<file path="config.mk">
export PLATFORM = asap7
export DESIGN_NAME = calc_controller
export DESIGN_NICKNAME = d
export VERILOG_FILES = /design/src/rtl/calc_controller.sv
export SDC_FILE = /design/constraint.sdc
export NUM_CORES = 1
export LEC_CHECK = 0
export BUFFER_PORTS_ARGS = -buffer_cell BUFx2_ASAP7_75t_R
export CORE_UTILIZATION = 25
export CORNER = BC
export CTS_CLUSTER_DIAMETER = 30
export DETAILED_ROUTE_END_ITERATION = 16
export PLACE_DENSITY_LB_ADDON = 0.3
export SYNTH_ARGS = -nofsm -noshare
export SYNTH_HDL_FRONTEND = slang
export SYNTH_SLANG_ARGS = --single-unit
export TNS_END_PERCENT = 30
</file>
<file path="constraint.sdc">
# times in ps, capacitances in fF
create_clock -name clk_i -period 585 [get_ports clk_i]
set_input_delay 58.5 -clock clk_i [delete_from_list [all_inputs] [get_ports clk_i]]
set_output_delay 58.5 -clock clk_i [all_outputs]
set_load 5 [all_outputs]
</file>
<file path="src/rtl/calc_controller.sv">
// Sequencer for the calculator datapath: walks an operand range of 64-bit words,
// pairs the 32-bit sums into the result buffer and writes each full buffer back.
module calc_controller #(
    parameter int unsigned DATA_W        = 32,
    parameter int unsigned MEM_WORD_SIZE = 64,
    parameter int unsigned ADDR_W        = 10
) (
    input  logic              clk_i,
    input  logic              rst_ni,
    input  logic              start_i,
    input  logic [ADDR_W-1:0] rd_start_addr_i,
    input  logic [ADDR_W-1:0] rd_end_addr_i,
    input  logic [ADDR_W-1:0] wr_start_addr_i,
    output logic              mem_rd_en_o,
    output logic [ADDR_W-1:0] mem_rd_addr_o,
    output logic              mem_wr_en_o,
    output logic [ADDR_W-1:0] mem_wr_addr_o,
    output logic              loc_sel_o,
    output logic              buf_clr_o,
    output logic              pad_o,
    output logic              busy_o,
    output logic              done_o,
    output logic              err_o
);

    localparam int unsigned ST_W = 3;

    localparam logic [ST_W-1:0] S_IDLE  = 3'd0;
    localparam logic [ST_W-1:0] S_CLR   = 3'd1;
    localparam logic [ST_W-1:0] S_READ  = 3'd2;
    localparam logic [ST_W-1:0] S_WAIT  = 3'd3;
    localparam logic [ST_W-1:0] S_ADD   = 3'd4;
    localparam logic [ST_W-1:0] S_PAD   = 3'd5;
    localparam logic [ST_W-1:0] S_WRITE = 3'd6;
    localparam logic [ST_W-1:0] S_DONE  = 3'd7;

    // The result buffer must hold exactly two adder results.
    generate
        if (MEM_WORD_SIZE != 2 * DATA_W) begin : g_bad_width
            $error("calc_controller: MEM_WORD_SIZE must equal 2*DATA_W");
        end
    endgenerate

    logic [ST_W-1:0]   state_q,  state_d;
    logic [ADDR_W-1:0] cur_rd_q, cur_rd_d;
    logic [ADDR_W-1:0] rd_end_q, rd_end_d;
    logic [ADDR_W-1:0] cur_wr_q, cur_wr_d;
    logic              half_q,   half_d;
    logic              rd_en_q,  rd_en_d;
    logic              wr_en_q,  wr_en_d;
    logic              clr_q,    clr_d;
    logic              pad_q,    pad_d;
    logic              busy_q,   busy_d;
    logic              done_q,   done_d;
    logic              err_q,    err_d;

    // Next-state and address/half bookkeeping.
    always_comb begin
        state_d  = state_q;
        cur_rd_d = cur_rd_q;
        rd_end_d = rd_end_q;
        cur_wr_d = cur_wr_q;
        half_d   = half_q;
        err_d    = 1'b0;

        case (state_q)
            S_IDLE: begin
                if (start_i) begin
                    if (rd_start_addr_i <= rd_end_addr_i) begin
                        cur_rd_d = rd_start_addr_i;
                        rd_end_d = rd_end_addr_i;
                        cur_wr_d = wr_start_addr_i;
                        state_d  = S_CLR;
                    end else begin
                        err_d = 1'b1;
                    end
                end
            end
            S_CLR: begin
                half_d  = 1'b0;
                state_d = S_READ;
            end
            S_READ: state_d = S_WAIT;
            S_WAIT: state_d = S_ADD;
            S_ADD: begin
                if (!half_q) begin
                    half_d = 1'b1;
                    if (cur_rd_q != rd_end_q) begin
                        cur_rd_d = cur_rd_q + ADDR_W'(1);
                        state_d  = S_READ;
                    end else begin
                        state_d = S_PAD;
                    end
                end else begin
                    half_d  = 1'b0;
                    state_d = S_WRITE;
                end
            end
            S_PAD: begin
                half_d  = 1'b0;
                state_d = S_WRITE;
            end
            S_WRITE: begin
                cur_wr_d = cur_wr_q + ADDR_W'(1);
                if (cur_rd_q != rd_end_q) begin
                    cur_rd_d = cur_rd_q + ADDR_W'(1);
                    state_d  = S_READ;
                end else begin
                    state_d = S_DONE;
                end
            end
            S_DONE:  state_d = S_IDLE;
            default: state_d = S_IDLE;
        endcase
    end

    // Strobes are decoded from the next state so the flops track the state register.
    always_comb begin
        rd_en_d = (state_d == S_READ);
        wr_en_d = (state_d == S_WRITE);
        clr_d   = (state_d == S_CLR);
        pad_d   = (state_d == S_PAD);
        done_d  = (state_d == S_DONE);
        busy_d  = (state_d != S_IDLE);
    end

    always_ff @(posedge clk_i or negedge rst_ni) begin
        if (!rst_ni) begin
            state_q  <= S_IDLE;
            cur_rd_q <= '0;
            rd_end_q <= '0;
            cur_wr_q <= '0;
            half_q   <= 1'b0;
            rd_en_q  <= 1'b0;
            wr_en_q  <= 1'b0;
            clr_q    <= 1'b0;
            pad_q    <= 1'b0;
            busy_q   <= 1'b0;
            done_q   <= 1'b0;
            err_q    <= 1'b0;
        end else begin
            state_q  <= state_d;
            cur_rd_q <= cur_rd_d;
            rd_end_q <= rd_end_d;
            cur_wr_q <= cur_wr_d;
            half_q   <= half_d;
            rd_en_q  <= rd_en_d;
            wr_en_q  <= wr_en_d;
            clr_q    <= clr_d;
            pad_q    <= pad_d;
            busy_q   <= busy_d;
            done_q   <= done_d;
            err_q    <= err_d;
        end
    end

    assign mem_rd_en_o   = rd_en_q;
    assign mem_rd_addr_o = cur_rd_q;
    assign mem_wr_en_o   = wr_en_q;
    assign mem_wr_addr_o = cur_wr_q;
    assign loc_sel_o     = half_q;
    assign buf_clr_o     = clr_q;
    assign pad_o         = pad_q;
    assign busy_o        = busy_q;
    assign done_o        = done_q;
    assign err_o         = err_q;

endmodule

</file>
* Yosys cells after proc, flatten, opt, wreduce, memory -nomap -nowiden
Cells that the tools add are included.
** Cells by class
- Reductions and logical operators :: 9
- Magnitude comparators :: 1
- $add $sub $neg :: 2
- Muxes and demuxes :: 19
- Eq/ne operators :: 16
** Operators by type and width (count)
- 2-to-1 mux 10 bit :: 6
- case mux 10 bit (3 select lines) :: 1
- case mux 3 bit (8 select lines) :: 1
- == test 3 bit (second input constant) :: 7
- adder 10 x 1 -> 10 bit (second input constant) :: 2
- case mux 10 bit (2 select lines) :: 1
- 2-to-1 mux 3 bit :: 5
- <= comparator 10 bit :: 1
- != test 10 bit :: 1
- == test 3 x 2 -> 1 bit (second input constant) :: 3
- == test 3 x 1 -> 1 bit (second input constant) :: 2
- != test 2 bit (second input constant) :: 3
- AND reduction 3 bit :: 2
- nonzero test 3 bit :: 2
- 2-to-1 mux 1 bit :: 4
- AND reduction 4 bit :: 1
- nonzero test 2 bit :: 2
- zero test 3 bit :: 1
- case mux 1 bit (2 select lines) :: 1
- OR reduction 2 bit :: 1
** Storage, ports and cells
- Input bits :: 33
- Flip-flop bits (word level) :: 41
- Word-level logic and storage cells :: 59

* Longest topological paths before layout
- Depth in word-level cells :: 5
- Gate-level depth with buffers :: 9
- Depth with buffers taken out :: 7

* Worst setup path after synthesis
No wires, ideal clock.
- Path kind :: input-to-reg
- Start :: input rd_start_addr_i[8]
- End :: register cur_wr_q[4] (netlist: mem_wr_addr_o[4])
- Data required time :: 570.2 ps
- Slack :: 335.8 ps
- Setup time :: 14.8 ps
- Arrival :: 234.4 ps
- Cell stages on the path :: 9
- Cells stage by stage :: XNOR2x1 OA211x2 AND5x2 AO221x1 BUFx6f AO21x2 INVx3 BUFx12f AO221x2
** Between the ends
- Longest elaborated chain between the ends :: 3
** RTL lines
- start, declared :: RTL line 11 : input logic [ADDR_W-1:0] rd_start_addr_i,
- <= comparator 10 bit :: RTL line 69 : if (rd_start_addr_i <= rd_end_addr_i) begin
- != test 2 bit (no source line)
- AND reduction 3 bit (no source line)
- end signal, assigned :: RTL line 145 : cur_wr_q <= cur_wr_d;
- end, declared :: RTL line 47 : logic [ADDR_W-1:0] cur_wr_q, cur_wr_d;
Every way passes these cells.
A chain may end at the register's enable or synchronous reset.

* Final worst setup path
- Start :: register state_q[2]
- End :: register cur_rd_q[2] (netlist: mem_rd_addr_o[2])
** Between the ends
- Longest elaborated chain between the ends :: 3
- Elaborated cells between the ends (all ways) :: 9
- Classes of those cells :: eq/ne (5); mux (1); reduce/logical (3)
** RTL lines
- start, declared :: RTL line 44 : logic [ST_W-1:0] state_q, state_d;
- start signal, assigned :: RTL line 142 : state_q <= state_d;
- == test 3 bit or zero test 3 bit (tied branches) :: RTL line 66 : case (state_q)
- != test 2 bit (no source line) or nonzero test 3 bit (tied branches)
- AND reduction 4 bit (no source line)
- end signal, assigned :: RTL line 143 : cur_rd_q <= cur_rd_d;
- end, declared :: RTL line 45 : logic [ADDR_W-1:0] cur_rd_q, cur_rd_d;
Parallel ways exist; a longest one is shown, timed or not.

==> metrics <==
Via density=6.897; # DRC=0; H-tree Lvls=2; worst endpoint required time=615 ps; Final Max Slew Viols=0; cts repair resizes=0; Final Hold Viols=0; Hold Crit Depth=2; RR Endpoint=mem_rd_addr_o[2]$_DFFE_PN0P_; HP Class=in2reg; cell family with most CP delay=simple AND/OR/NAND/NOR gates; HPWL Detailed=869.8 µm; Synth Warn #=1; Placed Instances=499; fillers=824; CTS hold repair buffers=0; CP max FO=17; Crit path largest cell delay=64 ps; DP Worst Slack=281.2 ps; Syn Area/Cell=0.1391 µm²; Worst setup SP type=flip-flop; initial DRC count=138; Die ar.=235.4 µm²; Placeable Area=175.7 µm²; wire per inst=2.206 µm; worst-margin pin slew=145.8 ps; initial core utilization=25.33%; RSZ-0062 raised after global routing=no; Bufs on Longest Clock Path=2; pwr dens=12980 mW/mm²; Clock Latency Late Sink=44 ps; row count=49; Post-Route WL=1116 µm; Bufs and invs on worst path=1; Hold WS=30.15 ps; antenna viol nets, final=0; area leader, netlist=DFFASRHQNx1; Setup TNS Final=0 ps; Final setup viols=0; Worst-path clk slew=19 ps; status=completed; proportion of layout cells with a drive suffix above 1=35.78%; maximum clock rate=3556 MHz; Max-slew headroom=54.44%; vias post-DR=3490; post-route cell area=52.63 µm²; pin count of the biggest net entering global routing=42; crit-path cells=INVx1 -> NAND2x1 -> OR3x1 -> OA211x2 -> AO211x2; min cycle time layout=281.2 ps; R2R cell count=5; Port-buffer cells=60; total CTS buffers=5; Synth top area share=34.92%; Finished Layout Cells=506; NumNets Final=441; period utilization=48.07%; WHS Endpoint=mem_wr_addr_o[3]$_DFFE_PN0P_; Mapped Area=44.51 µm²; GPL Wtd Cong=0.5778; hold_sp=wr_start_addr_i[3]; clock root cell=BUFx4; die width=15.34 µm; Primary FF master, synth=DFFASRHQNx1; register area share after synthesis=34.92%; setup slack, reg-to-reg=304 ps; MaxCap Viol Count=0; top cells by area, synth=DFFASRHQNx1 (35%), OA211x2 (5.5%), INVx1 (4.9%); Yosys reg bits=41; Die Span Y=15.34 µm; diode count=0; Overall Global Routing Usage=5.829%; Leak Pwr=24.91 nW; Worst Clk Skew=3.068 ps; crit path kind=reg2reg; endpoint type of the worst setup path=flip-flop; crit path max-delay cell type=NAND2x1; I/O Pins=61; global-route wire length before repair=1708 µm; gr ovfl total=0; Pre-antenna DRT Iters=4; Netlist cell types=38; post-CTS setup buffers=0; Syn Inst Count=320; Sink Count=41; Max VDD drop=1.870 mV; TritonCTS clock tree=built; R2R Path Start=state_q[2]$_DFF_PN0_; vias in the first global route=3159; worst path arrival time=311 ps; ys async rst share=100.0%; synthesis-to-layout area growth=18.24%; min setup slack post-route=303.8 ps; dpl cell area=51.82 µm²
==> registers in the layout, indices dropped and copies added, names as in the netlist, 3 cells and up <==
signal         flops
mem_rd_addr_o     10
mem_wr_addr_o     10
state_q            3
rd_end_q          10
==> cell usage after synthesis, types with 5 or more instances <==
master,n
OR3x1,16
XNOR2x2,10
AOI221x1,7
NAND2x1,14
OA31x2,6
AND2x2,14
AOI21x1,11
NOR2x1,7
AO211x2,7
INVx1,50
BUFx2,15
AO221x1,5
OA211x2,21
AO21x1,19
AND4x1,9
OR4x1,6
AND3x1,19
DFFASRHQNx1,41
OR2x2,5
==> power breakdown <==
part           total (mW)  internal (mW)  switching [mW]
registers           0.231          0.167          0.0633
clock network      0.0690         0.0330          0.0361
logic               0.383          0.182           0.201
total               0.683          0.383           0.300
==> layer usage <==
layer	GRT usage [%]	routed length, µm	up-vias
M2	14.17	463	1977
M4	1.908	114	29
M3	11.24	511	224
M5	1.098	25	0
M6	0	0	0
M1	-	-	1260
M7	0	0	-
==> worst register-to-register path, delay by kind of cell, from the launching register on <==
kind,cells,stage delay [ps]
and+or+nand+nor,2,102
AOI/OAI and AO/OA,2,64
DFF,1,63
buffers and inverters,1,39
==> stage by stage <==
stage	utilization, %	power (mW)
2_1_floorplan	-	0.5525
3_3_place_gp	29.48	0.6153
3_5_place_dp	29.48	0.6172
4_1_cts	29.95	0.6855
5_1_grt	29.95	0.7077
6_report	29.95	0.6831
==> layout by cell type (no fill, tap or decap), drive strengths merged <==
cell and n:
XNOR2 14, AO211 7, OR3 16, AND2 14, AOI21 11, AND4 9, BUF 66, OR2 5
DFFASRHQN 41, OR5 2, AO31 3, OR4 6, OAI21 4, MAJ 1, NOR2 7, AOI221 7
NAND2 14, AO22 3, OA21 4, AND3 19, INV 52, AO32 2, OA31 6, XOR2 3
OA211 21, NAND3 1, TIEHI 41, AO21 20, AOI211 1, AO221 7, AND5 1
==> logic make-up (layout without fill, tap and decap cells) <==
group,count (synthesis),after routing,share of synthesized area (%)
AOI/OAI and AO/OA,96,96,29.87
and+or+nand+nor,94,94,19.72
buffers and inverters,70,118,8.844
DFF,41,41,34.92
xor gates and xnor gates,17,17,6.256
adders and majority gates,1,1,0.2948
other,1,41,0.09826
==> layout make-up <==
type | instances | area [µm²] | share of cell area, %
sequential | 41 | 15.54 | 29.53
clock buffer | 6 | 0.7436 | 1.413
tap | 98 | 2.858 | 5.429
inverter | 51 | 2.260 | 4.294
clock inverter | 1 | 0.07290 | 0.1385
tie | 41 | 1.793 | 3.407
timing repair buffer | 60 | 4.374 | 8.310
multi-input combinational | 208 | 24.99 | 47.48
==> how the worst max path moves through the flow <==
stage                              start  cells past startpoint                      endpoint  slack [ps]
finish              state_q[2]$_DFF_PN0_                      5  mem_rd_addr_o[2]$_DFFE_PN0P_         304
global route        state_q[2]$_DFF_PN0_                      5  mem_rd_addr_o[2]$_DFFE_PN0P_         296
CTS                 state_q[2]$_DFF_PN0_                      5  mem_rd_addr_o[2]$_DFFE_PN0P_         307
detailed placement    rd_start_addr_i[8]                      8  mem_wr_addr_o[7]$_DFFE_PN0P_         281
global placement      rd_start_addr_i[8]                      8  mem_wr_addr_o[7]$_DFFE_PN0P_         284
floorplan             rd_start_addr_i[8]                      9  mem_wr_addr_o[4]$_DFFE_PN0P_         336
(Power assumes the default switching activity.)
